==> src/rtl/candy_pkg.sv <==
// Shared types and constants for the candy dispenser controller.
package candy_pkg;

  // Width of the Pi amount code and the largest portion count it can select
  localparam int AMT_W        = 2;
  localparam int MAX_PORTIONS = 4;

  typedef enum logic [2:0] {
    IDLE    = 3'd0,
    ARM     = 3'd1,
    STEP_HI = 3'd2,
    STEP_LO = 3'd3,
    DONE    = 3'd4
  } state_e;

  // Amount code 00 selects one portion, 11 selects four
  function automatic int portions_of(input logic [AMT_W-1:0] code);
    return int'(code) + 1;
  endfunction

endpackage

==> src/rtl/candy_dispense_ctrl_if.sv <==
// Pi request / stepper driver signal bundle for the dispenser controller.
interface candy_dispense_ctrl_if;
  import candy_pkg::*;

  logic             candyflag;
  logic [AMT_W-1:0] stateamount;
  logic             stepper_step;
  logic             stepper_dir;
  logic             handshake;
  logic             busy;

  // Pi side: raises requests, watches the acknowledge
  modport master (
    output candyflag, stateamount,
    input  stepper_step, stepper_dir, handshake, busy
  );

  // Controller side
  modport slave (
    input  candyflag, stateamount,
    output stepper_step, stepper_dir, handshake, busy
  );
endinterface

==> src/rtl/pi_input_sync.sv <==
// Multi-flop synchronizer for asynchronous Pi GPIO inputs, with a rising-edge
// strobe on bit 0. The edge prev-flop resets to 0 so a line already high at
// reset release counts as a fresh edge.
module pi_input_sync #(
  parameter int WIDTH       = 1,
  parameter int SYNC_STAGES = 2
) (
  input  logic             clk_x1,
  input  logic             rst,
  input  logic [WIDTH-1:0] async_i,
  output logic [WIDTH-1:0] sync_o,
  output logic             rise_o
);
  logic [WIDTH-1:0] stage_q [SYNC_STAGES];
  logic             prev_q;

  // Shift the raw inputs through the synchronizer chain and remember bit 0
  always_ff @(posedge clk_x1 or posedge rst) begin
    if (rst) begin
      for (int i = 0; i < SYNC_STAGES; i++) stage_q[i] <= '0;
      prev_q <= 1'b0;
    end else begin
      stage_q[0] <= async_i;
      for (int i = 1; i < SYNC_STAGES; i++) stage_q[i] <= stage_q[i-1];
      prev_q <= stage_q[SYNC_STAGES-1][0];
    end
  end

  assign sync_o = stage_q[SYNC_STAGES-1];
  assign rise_o = sync_o[0] & ~prev_q;
endmodule

==> src/rtl/candy_dispense_ctrl.sv <==
// Candy dispenser controller: turns a Pi request (candyflag + amount code)
// into a burst of 50%-duty stepper pulses and acknowledges completion.
module candy_dispense_ctrl #(
  parameter int   SYNC_STAGES       = 2,
  parameter int   STEP_DIV          = 6000,
  parameter int   STEPS_PER_PORTION = 200,
  parameter int   HS_MIN_CYCLES     = 16,
  parameter logic DIR_FWD           = 1'b1
) (
  input  logic                  clk_x1,
  input  logic                  rst,
  candy_dispense_ctrl_if.slave  bus
);
  import candy_pkg::*;

  localparam int HALF   = STEP_DIV / 2;
  localparam int STEP_W = $clog2(MAX_PORTIONS * STEPS_PER_PORTION + 1);
  localparam int PH_W   = (HALF > 1) ? $clog2(HALF) : 1;
  localparam int HS_W   = $clog2(HS_MIN_CYCLES + 1);

  logic [AMT_W:0]   sync_vec;
  logic             flag_sync;
  logic [AMT_W-1:0] amt_sync;
  logic             req_rise;
  logic [STEP_W-1:0] total_steps;

  state_e            state_q, state_d;
  logic [PH_W-1:0]   phase_q, phase_d;
  logic [STEP_W-1:0] cnt_q, cnt_d;
  logic [HS_W-1:0]   hs_q, hs_d;

  pi_input_sync #(
    .WIDTH       (AMT_W + 1),
    .SYNC_STAGES (SYNC_STAGES)
  ) u_sync (
    .clk_x1  (clk_x1),
    .rst     (rst),
    .async_i ({bus.stateamount, bus.candyflag}),
    .sync_o  (sync_vec),
    .rise_o  (req_rise)
  );

  assign flag_sync   = sync_vec[0];
  assign amt_sync    = sync_vec[AMT_W:1];
  assign total_steps = STEP_W'(portions_of(amt_sync) * STEPS_PER_PORTION);

  // State and counter registers
  always_ff @(posedge clk_x1 or posedge rst) begin
    if (rst) begin
      state_q <= IDLE;
      phase_q <= '0;
      cnt_q   <= '0;
      hs_q    <= '0;
    end else begin
      state_q <= state_d;
      phase_q <= phase_d;
      cnt_q   <= cnt_d;
      hs_q    <= hs_d;
    end
  end

  // Next-state: accept a request, pace the half periods, count pulses, hold the ack
  always_comb begin
    state_d = state_q;
    phase_d = phase_q;
    cnt_d   = cnt_q;
    hs_d    = hs_q;
    case (state_q)
      IDLE: begin
        phase_d = '0;
        hs_d    = '0;
        if (req_rise) begin
          cnt_d   = total_steps;
          state_d = ARM;
        end
      end
      ARM: begin
        phase_d = '0;
        state_d = STEP_HI;
      end
      STEP_HI: begin
        if (phase_q == PH_W'(HALF - 1)) begin
          phase_d = '0;
          state_d = STEP_LO;
        end else begin
          phase_d = phase_q + PH_W'(1);
        end
      end
      STEP_LO: begin
        if (phase_q == PH_W'(HALF - 1)) begin
          phase_d = '0;
          cnt_d   = cnt_q - STEP_W'(1);
          hs_d    = '0;
          state_d = (cnt_q == STEP_W'(1)) ? DONE : STEP_HI;
        end else begin
          phase_d = phase_q + PH_W'(1);
        end
      end
      DONE: begin
        // Saturating count of cycles spent acknowledging
        if (hs_q != HS_W'(HS_MIN_CYCLES)) hs_d = hs_q + HS_W'(1);
        if (!flag_sync && (hs_q >= HS_W'(HS_MIN_CYCLES - 1))) state_d = IDLE;
      end
      default: state_d = IDLE;
    endcase
  end

  assign bus.stepper_step = (state_q == STEP_HI);
  assign bus.stepper_dir  = (state_q != IDLE) ? DIR_FWD : 1'b0;
  assign bus.handshake    = (state_q == DONE);
  assign bus.busy         = (state_q != IDLE);
endmodule
==> src/flat_wrapper.sv <==
// flat-port wrapper written by rule: the top's interface ports become plain ports
module candy_dispense_ctrl_flat import candy_pkg::*;
#(
  parameter int   SYNC_STAGES       = 2,
  parameter int   STEP_DIV          = 6000,
  parameter int   STEPS_PER_PORTION = 200,
  parameter int   HS_MIN_CYCLES     = 16,
  parameter logic DIR_FWD           = 1'b1
)
  (clk_x1, rst, bus_candyflag, bus_stateamount, bus_stepper_step, bus_stepper_dir, bus_handshake, bus_busy);
  candy_dispense_ctrl_if bus_i ();
  input  logic clk_x1;
  input  logic rst;
  input wire logic [$bits(bus_i.candyflag)-1:0] bus_candyflag;
  input wire logic [$bits(bus_i.stateamount)-1:0] bus_stateamount;
  output wire logic [$bits(bus_i.stepper_step)-1:0] bus_stepper_step;
  output wire logic [$bits(bus_i.stepper_dir)-1:0] bus_stepper_dir;
  output wire logic [$bits(bus_i.handshake)-1:0] bus_handshake;
  output wire logic [$bits(bus_i.busy)-1:0] bus_busy;
  assign bus_i.candyflag = bus_candyflag;
  assign bus_i.stateamount = bus_stateamount;
  assign bus_stepper_step = bus_i.stepper_step;
  assign bus_stepper_dir = bus_i.stepper_dir;
  assign bus_handshake = bus_i.handshake;
  assign bus_busy = bus_i.busy;
  candy_dispense_ctrl #(.SYNC_STAGES(SYNC_STAGES), .STEP_DIV(STEP_DIV), .STEPS_PER_PORTION(STEPS_PER_PORTION), .HS_MIN_CYCLES(HS_MIN_CYCLES), .DIR_FWD(DIR_FWD)) u_core (.clk_x1(clk_x1), .rst(rst), .bus(bus_i));
endmodule
==> config.mk <==
export PLATFORM = ihp-sg13g2
export DESIGN_NAME = candy_dispense_ctrl_flat
export DESIGN_NICKNAME = d
export VERILOG_FILES = /design/src/rtl/candy_pkg.sv /design/src/rtl/candy_dispense_ctrl_if.sv /design/src/rtl/pi_input_sync.sv /design/src/rtl/candy_dispense_ctrl.sv /design/src/flat_wrapper.sv
export SDC_FILE = /design/constraint.sdc
export NUM_CORES = 1
export LEC_CHECK = 0
export ABC_AREA = 0
export BUFFER_PORTS_ARGS = -buffer_cell sg13g2_buf_4
export CAP_MARGIN = 5
export CORE_MARGIN = 20
export CORE_UTILIZATION = 54
export DETAILED_ROUTE_END_ITERATION = 16
export GPL_TIMING_DRIVEN = 0
export PLACE_DENSITY = 0.82
export SETUP_SLACK_MARGIN = 0.5
export SLEW_MARGIN = 5
export SYNTH_ARGS = -nofsm -noshare
export SYNTH_HDL_FRONTEND = slang
export SYNTH_SLANG_ARGS = --single-unit
==> constraint.sdc <==
create_clock -name clk_x1 -period 1.2 [get_ports clk_x1]
set_clock_uncertainty 0.2 [all_clocks]
set_input_delay 0.24 -clock clk_x1 [delete_from_list [all_inputs] [get_ports clk_x1]]
set_output_delay 0.24 -clock clk_x1 [all_outputs]
set_load 0.01 [all_outputs]
==> flow_metrics.py, run 1 <==
metrics = {
    "status": {
        "outcome": "finished with violations",
        "violations": "hold timing, setup timing",
    },
    "yosys": {
        "yosys.cell_types.count": 29,
        "synth_compound_area_share_pct": 16.43,
        "synth-xor-area-share_pct": 1.253,
        "synth_cells": 217,
        "synth_top_area_share_pct": 52.14,
        "synth_simple_gate_area_share_pct": 25.11,
        "synthesis.nets": 222,
        "netlist_area_sq_um": 3476,
        "synth.ff_latch_count": 37,
        "synthTopCellsByArea": "dfrbpq_1, o21ai_1, nor2_1",
        "ys.warnings.count": 1,
        "yosysSeqAreaShare_pct": 52.14,
        "synth_top_area_cell": "dfrbpq_1",
        "yosys-mux-area-fraction_pct": 1.044,
        "syn_area_per_cell_sq_um": 16.02,
        "synth_comb_area_leader": "simple AND/OR/NAND/NOR gates",
        "ys.flop_type": "dfrbpq_1",
    },
    "sta": {
        "hold_viol_final": 6,
        "timing.final.crit_share_pct": 120.2,
        "maxSlewViolCount": 0,
        "finalSetupViolCount": 30,
        "tightestPinTransition_ns": 0.2309,
        "rsz0062_at_grt": "yes",
        "period_minus_slack_ns": 1.443,
        "timing.fmax_mhz": 693.1,
        "slew-limit-headroom_pct": 90.79,
        "drv_fanout": 0,
        "setup_slack_ns": -0.2428,
        "fin_hold_ws_ns": -0.1100,
    },
    "finish": {
        "finish.net_count": 306,
        "antenna_cells": 0,
        "area_growth_pct": 40.81,
        "layout_commonest_cell": "buf_1",
        "drive_above_1_share_pct": 30.49,
        "final_cell_mix": "buf_1, o21ai_1, dfrbpq_1",
    },
    "global_routing": {
        "grtUsageTotal_pct": 7.179,
        "grt-ovfl-total": 0,
        "grt_pass1_wl_um": 11460,
        "grt_max_degree": 9,
        "grt_pass1_vias": 1861,
        "antenna_found_initial": 0,
    },
    "setup_path": {
        "reg2reg_from": "u_core.phase_q[3]$_DFFE_PP0P_",
        "path_max_fanout": 8,
        "critPathCaptureType": "output pin",
        "r2r_slack_ns": -0.18,
        "worstPathRequired_ns": 0.76,
        "cp.arrival_ns": 1.00,
        "startpoint_type": "register",
        "critPathKind": "reg2out",
        "r2r_cells": 9,
        "worstReg2RegEnd": "u_core.phase_q[5]$_DFFE_PP0P_",
    },
    "cts": {
        "clk_pin_slew_ns": 0.05,
        "htree_levels": 3,
        "cts_root_buf": "buf_4",
        "cts_sinks": 37,
        "cts_max_path_buffers": 2,
        "cts_made_buffers": 9,
        "cts_tree": "built",
        "clk_latency_ns": 0.23,
    },
    "place": {
        "dpl.hpwl_um": 4117,
        "place_ws_ns": -0.3633,
        "gp_congestion": 0.4841,
        "port_buffers": 8,
    },
    "hold_path": {
        "hold_end": "u_core.u_sync.stage_q[3]$_DFF_PP0_",
        "min_from": "bus_candyflag",
        "hold-path-cell-count": 1,
        "hp-class": "in2reg",
    },
    "drt": {
        "detail_route.drc_violations": 0,
        "drtAntennaViolNets": 0,
        "drt_iter0_markers": 187,
        "wl_per_cell_um": 26.77,
        "totalWireLength_um": 8166,
        "dr.pass1.iters": 4,
        "vias_per_cell": 6.666,
        "via_count": 2033,
    },
    "pwr": {
        "p_per_area_nw_per_um2": 594.7,
        "p_leak_uw": 0.1244,
        "ir_drop_mv": 4.311,
    },
    "die": {
        "die_height_um": 120.2,
        "fp.dieW_um": 120.2,
        "start_util_pct": 57.71,
        "ioPinCount": 9,
        "fp-row-count": 20,
        "core_sq_um": 6024,
        "taps": 0,
        "dieArea_sq_um": 14460,
    },
    "flow_run": {
        "cap_violations": 0,
    },
}
==> how the worst max path moves through the flow <==
| stage | from | slack, ns | depth (start not counted) | to |
|---|---|---|---|---|
| finish | u_core.state_q[2]$_DFFE_PP0P_ | -0.24 | 6 | bus_stepper_step |
| detailed placement | u_core.state_q[2]$_DFFE_PP0P_ | -0.36 | 7 | bus_stepper_dir |
| global placement | u_core.phase_q[8]$_DFFE_PP0P_ | -0.26 | 5 | u_core.phase_q[7]$_DFFE_PP0P_ |
| floorplan | u_core.phase_q[10]$_DFFE_PP0P_ | -0.07 | 5 | u_core.phase_q[11]$_DFFE_PP0P_ |
| CTS | u_core.state_q[2]$_DFFE_PP0P_ | -0.21 | 7 | bus_stepper_dir |
| global route | u_core.state_q[2]$_DFFE_PP0P_ | -0.30 | 6 | bus_stepper_step |
==> final cells by class <==
type | count | area [sq um]
flip-flops and latches | 37 | 1834
multi-input cells | 158 | 1677
fillers | 183 | 1129
repair buffers | 73 | 956.2
plain buffers | 7 | 154.2
clock buffers | 12 | 152.4
inverters | 15 | 105.2
clock inverters | 3 | 16.33
==> sequential cells by signal, summed over array words and instances (netlist names) <==
name,count
u_core.u_sync.prev_q,1
u_core.phase_q,12
u_core.u_sync.sync_o,3
u_core.state_q,3
u_core.cnt_q,10
u_core.hs_q,5
u_core.u_sync.stage_q,3
==> stage by stage <==
stage	utilization (%)	std cells	power (uW)	area [sq um]	TNS (ns)
after floorplan	-	217	2077	3658	-0.4032
final	81.27	305	2911	4895	-3.969
after detailed placement	63.86	235	2152	3847	-8.618
after CTS	77.47	291	2829	4667	-2.312
after global placement	62.65	225	2136	3774	-4.616
after global routing	81.27	305	2997	4895	-6.103
==> synthesized netlist by cell type, drive strengths merged (3+ instances only) <==
cell and number:
nor2 24, a21o 11, nand3 9, nor4 7, nand4 7, nand2 22
a21oi 13, dfrbpq 37, or3 3, inv 15, nand2b 5, nor3 10
a22oi 7, o21ai 25, nor2b 3, buf 7
==> routing by layer <==
| metal | global-route usage (%) | routed length, um | up-vias |
|---|---|---|---|
| Metal1 | - | - | 964 |
| Metal3 | 10.60 | 3307 | 120 |
| Metal2 | 19.24 | 4023 | 949 |
| Metal5 | 0 | 0 | - |
| Metal4 | 0 | 836 | 0 |
==> critical path, cell delays in order (launching register included) <==
cell and delay [ns]:
dfrbpq_2 0.20, buf_2 0.10, nand2b_1 0.13, buf_4 0.11
buf_8 0.08, nor2_2 0.07, buf_8 0.08
==> power by group <==
group	internal, uW	total (uW)	switching (uW)
Combinational	170	375	204
Clock	311	630	319
Sequential	1820	1910	85.0
==> kinds of logic after synthesis <==
logic type,Yosys count
compound gates,56
xor+xnor,3
buf+inv,22
flops,37
mux,2
simple gates,97
==> repair_timing <==
item | in CTS | in global routing
cloned | 0 | 0
endpoints found under the hold margin | 5 | 5
pin swaps | 23 | 22
setup buffers | 41 | 14
gates resized for setup | 47 | 19
setup endpoints to repair | 57 | 34
Note: power is estimated with default switching activity, not from simulation.
==> inputs of run 2 (changes only) <==
--- a/config.mk
+++ b/config.mk
@@ -8,6 +8,7 @@
 export ABC_AREA = 0
 export BUFFER_PORTS_ARGS = -buffer_cell sg13g2_buf_4
 export CAP_MARGIN = 5
+export CORE_ASPECT_RATIO = 0.7
 export CORE_MARGIN = 20
 export CORE_UTILIZATION = 54
 export DETAILED_ROUTE_END_ITERATION = 16
==> flow_metrics.py, run 2 (synthesis results as in run 1) <==
metrics = {
    "cts": {
        "cts_made_buffers": 9,
        "cts_sinks": 37,
        "cts_root_buf": "buf_4",
        "cts_tree": "built",
        "cts_max_path_buffers": 2,
        "htree_levels": 3,
        "clk_latency_ns": 0.23,
        "clk_pin_slew_ns": 0.05,
    },
    "sta": {
        "maxSlewViolCount": 0,
        "timing.final.crit_share_pct": 117.6,
        "tightestPinTransition_ns": 0.2814,
        "drv_fanout": 0,
        "fin_hold_ws_ns": -0.09958,
        "timing.fmax_mhz": 708.7,
        "finalSetupViolCount": 29,
        "rsz0062_at_grt": "yes",
        "setup_slack_ns": -0.2109,
        "slew-limit-headroom_pct": 88.78,
        "period_minus_slack_ns": 1.411,
        "hold_viol_final": 4,
    },
    "die": {
        "core_sq_um": 6138,
        "ioPinCount": 9,
        "die_height_um": 107.1,
        "dieArea_sq_um": 14560,
        "fp.dieW_um": 135.9,
        "taps": 0,
        "fp-row-count": 17,
        "start_util_pct": 56.64,
    },
    "global_routing": {
        "antenna_found_initial": 0,
        "grt-ovfl-total": 0,
        "grtUsageTotal_pct": 7.430,
        "grt_max_degree": 9,
        "grt_pass1_vias": 1865,
        "grt_pass1_wl_um": 11660,
    },
    "finish": {
        "largestRegisters": "u_core.phase_q: 12 flops, u_core.cnt_q: 10 flops, u_core.hs_q: 5 flops",
        "largest_reg_flops": 12,
        "final_cell_mix": "buf_1, o21ai_1, buf_4, dfrbpq_1, nor2_1",
        "area_growth_pct": 39.40,
        "drive_above_1_share_pct": 31.80,
        "final_cells": 305,
        "layout_commonest_cell": "buf_1",
        "regMostFlops": "u_core.phase_q",
        "final_core_util_pct": 78.95,
        "fill_cells": 217,
        "final_area_sq_um": 4846,
        "finish.net_count": 305,
        "antenna_cells": 0,
    },
    "drt": {
        "wl_per_cell_um": 25.71,
        "maxUsedRoutingLayer": "Metal5",
        "totalWireLength_um": 7841,
        "drtAntennaViolNets": 0,
        "metal3_length_um": 3276,
        "detail_route.drc_violations": 0,
        "metal4WireLength_um": 583,
        "drt_iter0_markers": 123,
        "vias_per_cell": 6.466,
        "wl_metal2_um": 3903,
        "dr.pass1.iters": 4,
        "via_count": 1972,
    },
    "setup_path": {
        "slowest_delay_ns": 0.20,
        "cp.arrival_ns": 0.97,
        "critPathKind": "reg2out",
        "path_max_fanout": 2,
        "cpMostUsedCell": "buf_16",
        "crit_chain": "buf_8 -> buf_16 -> buf_16 -> buf_16 -> nand2b_1 -> buf_2 -> buf_8",
        "critPathCaptureType": "output pin",
        "startpoint_type": "register",
        "worstPathRequired_ns": 0.76,
        "cp_slowest_cell": "dfrbpq_2",
    },
    "place": {
        "gp_congestion": 0.4875,
        "dp_cells": 235,
        "dpl.hpwl_um": 4389,
        "port_buffers": 8,
        "dpl-instance-area_sq_um": 3847,
    },
    "pwr": {
        "p_leak_uw": 0.1298,
        "p_per_area_nw_per_um2": 597.9,
        "ir_drop_mv": 4.385,
    },
    "flow_run": {
        "cap_violations": 0,
    },
    "hold_path": {
        "hp-class": "in2reg",
    },
    "status": {
        "outcome": "finished with violations",
        "violations": "hold timing, setup timing",
    },
}
[run 2: worst paths after layout]
path | from | to | slack (ns) | depth (start not counted)
max | u_core.state_q[2]$_DFFE_PP0P_ | bus_busy | -0.21 | 7
min | bus_stateamount[0] | u_core.u_sync.stage_q[4]$_DFF_PP0_ | -0.1 | 1
max reg2reg | u_core.state_q[2]$_DFFE_PP0P_ | u_core.cnt_q[9]$_DFFE_PP0P_ | -0.20 | 8
min reg2reg | u_core.u_sync.stage_q[5]$_DFF_PP0_ | u_core.u_sync.sync_o[2]$_DFF_PP0_ | 0 | 0
max in group asynchronous | rst | u_core.phase_q[1]$_DFFE_PP0P_ | 0.52 | 4
min in group asynchronous | rst | u_core.cnt_q[7]$_DFFE_PP0P_ | 0.03 | 2
[run 2: layer usage]
metal / GRT usage [%] / vias up
Metal4: 0.06718 / 12
Metal3: 11.67 / 107
Metal1: - / 966
Metal5: 0 / -
Metal2: 18.95 / 887
[run 2: stage by stage]
stage / worst slack [ns] / power (uW) / setup TNS, ns
after global routing: -0.2737 / 3019 / -5.641
after floorplan: -0.07454 / 2077 / -0.4032
after CTS: -0.2108 / 2855 / -2.077
after global placement: -0.2740 / 2139 / -4.733
after detailed placement: -0.3613 / 2154 / -7.842
final: -0.2109 / 2898 / -3.760
[run 2: power by group]
group	switching, uW	total [uW]	internal (uW)
sequential	83.7	1910	1820
clock	311	631	320
combinational	204	359	155
[run 2: worst max-delay path: cells and delay by family, from the launching register on]
family | cells | cell delay (ns)
buffers and inverters | 6 | 0.46
DFF | 1 | 0.20
and+or+nand+nor | 1 | 0.09
[run 2: repair_timing]
action | in CTS | in global routing
pin swaps | 24 | 14
gates resized for setup | 52 | 16
hold endpoints to repair | 3 | 3
setup buffers | 37 | 17
setup endpoints to repair | 64 | 34
[run 2: cell type report]
cell class,count,area [sq um],area share [%]
clock buffers,13,159.7,3.295
plain buffers,7,154.2,3.182
inverters,15,101.6,2.097
repair buffers,72,905.4,18.68
flip-flops and latches,37,1838,37.93
multi-input cells,158,1671,34.48
clock inverters,3,16.33,0.3370
==> inputs of run 3 (changes only) <==
--- a/config.mk
+++ b/config.mk
@@ -10,10 +10,11 @@
 export CAP_MARGIN = 5
 export CORE_ASPECT_RATIO = 0.7
 export CORE_MARGIN = 20
-export CORE_UTILIZATION = 54
+export CORE_UTILIZATION = 55
+export CTS_BUF_LIST = sg13g2_buf_8
 export DETAILED_ROUTE_END_ITERATION = 16
 export GPL_TIMING_DRIVEN = 0
-export PLACE_DENSITY = 0.82
+export PLACE_DENSITY = 0.83
 export SETUP_SLACK_MARGIN = 0.5
 export SLEW_MARGIN = 5
 export SYNTH_ARGS = -nofsm -noshare
==> flow_metrics.py, run 3 (synthesis results as in run 1) <==
metrics = {
    "setup_path": {
        "cp.arrival_ns": 1.30,
        "cpMostUsedCell": "buf_2",
        "worstReg2RegEnd": "u_core.cnt_q[4]$_DFFE_PP0P_",
        "crit_end": "u_core.cnt_q[4]$_DFFE_PP0P_",
        "startpoint_type": "register",
        "reg2reg_from": "u_core.phase_q[8]$_DFFE_PP0P_",
        "worstPathRequired_ns": 1.04,
        "cp_slowest_cell": "dfrbpq_2",
        "crit_chain": "nand3_1 -> nor4_2 -> buf_2 -> buf_2 -> a21o_1 -> buf_8 -> o21ai_1 -> a22oi_1",
        "critPathCaptureType": "register",
        "startpoint": "u_core.phase_q[8]$_DFFE_PP0P_",
        "critPathKind": "reg2reg",
        "r2r_slack_ns": -0.27,
        "path_max_fanout": 7,
        "r2r_cells": 8,
        "slowest_delay_ns": 0.19,
    },
    "finish": {
        "final_area_sq_um": 5109,
        "finish.net_count": 311,
        "area_growth_pct": 46.97,
        "antenna_cells": 0,
        "drive_above_1_share_pct": 32.90,
        "final_core_util_pct": 89.34,
        "regMostFlops": "u_core.phase_q",
        "largest_reg_flops": 12,
        "final_cell_mix": "buf_1, buf_8, o21ai_1, dfrbpq_1, nor2_1",
        "largestRegisters": "u_core.phase_q: 12 flops, u_core.cnt_q: 10 flops, u_core.hs_q: 5 flops",
        "layout_commonest_cell": "buf_1",
        "final_cells": 307,
    },
    "place": {
        "dpl.hpwl_um": 4575,
        "dp_cells": 236,
        "dpl-instance-area_sq_um": 3854,
        "gp_congestion": 0.4924,
        "place_ws_ns": -0.3585,
        "port_buffers": 8,
    },
    "drt": {
        "totalWireLength_um": 11950,
        "wl_per_cell_um": 38.94,
        "via_count": 2495,
        "drt_iter0_markers": 380,
        "detail_route.drc_violations": 0,
        "dr.pass1.iters": 4,
        "vias_per_cell": 8.127,
        "drtAntennaViolNets": 0,
    },
    "global_routing": {
        "grt_pass1_vias": 2024,
        "antenna_found_initial": 0,
        "grt-ovfl-total": 0,
        "grtUsageTotal_pct": 8.709,
        "grt_pass1_wl_um": 13690,
        "grt_max_degree": 9,
    },
    "sta": {
        "hold_viol_final": 5,
        "maxSlewViolCount": 0,
        "slew-limit-headroom_pct": 90.49,
        "finalSetupViolCount": 31,
        "fin_hold_ws_ns": -0.04684,
        "period_minus_slack_ns": 1.467,
        "timing.fmax_mhz": 681.8,
        "rsz0062_at_grt": "yes",
        "timing.final.crit_share_pct": 122.2,
        "setup_slack_ns": -0.2667,
        "tightestPinTransition_ns": 0.2386,
        "drv_fanout": 0,
    },
    "die": {
        "core_sq_um": 5719,
        "die_height_um": 106.5,
        "dieArea_sq_um": 14380,
        "fp.dieW_um": 135.0,
        "start_util_pct": 60.79,
        "fp-row-count": 16,
        "ioPinCount": 9,
        "taps": 0,
    },
    "status": {
        "violations": "hold timing, setup timing",
        "outcome": "finished with violations",
    },
    "pwr": {
        "p_leak_uw": 0.1043,
        "p_per_area_nw_per_um2": 642.9,
        "ir_drop_mv": 6.628,
    },
    "cts": {
        "clk_pin_slew_ns": 0.03,
        "htree_levels": 3,
        "clk_latency_ns": 0.18,
        "cts_root_buf": "buf_8",
        "cts_made_buffers": 9,
        "cts_max_path_buffers": 2,
        "cts_sinks": 37,
        "cts_tree": "built",
    },
    "flow_run": {
        "cap_violations": 0,
    },
    "hold_path": {
        "hp-class": "in2reg",
    },
}
[run 3: cell types whose count changed in the layout (fill, tap and decap cells not counted), moves of 2 or more]
cell / previous run / this run
buf_1: 45 / 40
dfrbpq_2: 14 / 12
nor2_2: 8 / 6
dfrbpq_1: 23 / 25
buf_2: 8 / 11
nor2_1: 16 / 18
buf_4: 23 / 8
buf_16: 5 / 7
buf_8: 11 / 28
[run 3: cell type report]
type                       count  area, sq um
fill                         121        609.6
clock buffer                   9        212.3
clock inverter                 3        16.33
sequential                    37         1834
buffer                         7        157.9
inverter                      15        105.2
multi-input combinational    158         1669
timing repair buffer          78         1114
[run 3: worst min path at each step]
stage	to	cells after the start	from	slack, ns
after floorplan	u_core.u_sync.sync_o[0]$_DFF_PP0_	0	u_core.u_sync.stage_q[3]$_DFF_PP0_	-0.02
after global placement	u_core.u_sync.sync_o[2]$_DFF_PP0_	0	u_core.u_sync.stage_q[5]$_DFF_PP0_	-0.02
after detailed placement	u_core.u_sync.sync_o[2]$_DFF_PP0_	0	u_core.u_sync.stage_q[5]$_DFF_PP0_	-0.01
after CTS	u_core.u_sync.stage_q[4]$_DFF_PP0_	1	bus_stateamount[0]	-0.05
after global routing	u_core.u_sync.stage_q[5]$_DFF_PP0_	1	bus_stateamount[1]	-0.06
final	u_core.u_sync.stage_q[5]$_DFF_PP0_	1	bus_stateamount[1]	-0.05
[run 3: worst max-delay path: cells and delay by family (launching register included)]
family	cells	cell delay (ns)
AND/OR/NAND/NOR	2	0.29
AO/OA/AOI/OAI	3	0.31
buffers and inverters	3	0.35
flip-flops	1	0.19
[run 3: per-stage QoR]
step                TNS, ns  total power, uW
floorplan           -0.4032             2077
CTS                  -2.614             3110
finish               -6.219             3285
global placement     -4.807             2133
global route         -7.486             3350
detailed placement   -7.523             2160
[run 3: power breakdown]
group          internal [uW]  switching [uW]
Clock                    558             388
Combinational            150             246
Sequential              1830             117
Total                   2530             751
[run 3: layer usage]
layer   up-vias  share of wire [%]  track usage (%)  wire [um]
Metal1      971                  -                -          -
Metal2     1177                 43            23.15       5144
Metal3      331                 38            12.22       4506
Metal4       16                 19            1.112       2240
Metal5        -               0.53                0         63
[run 3: what timing repair did]
action | in CTS | in global routing
setup buffers | 42 | 17
endpoints found under the hold margin | 5 | 4
resized for setup | 53 | 33
pin swaps | 26 | 29
endpoints found under the setup margin | 69 | 49
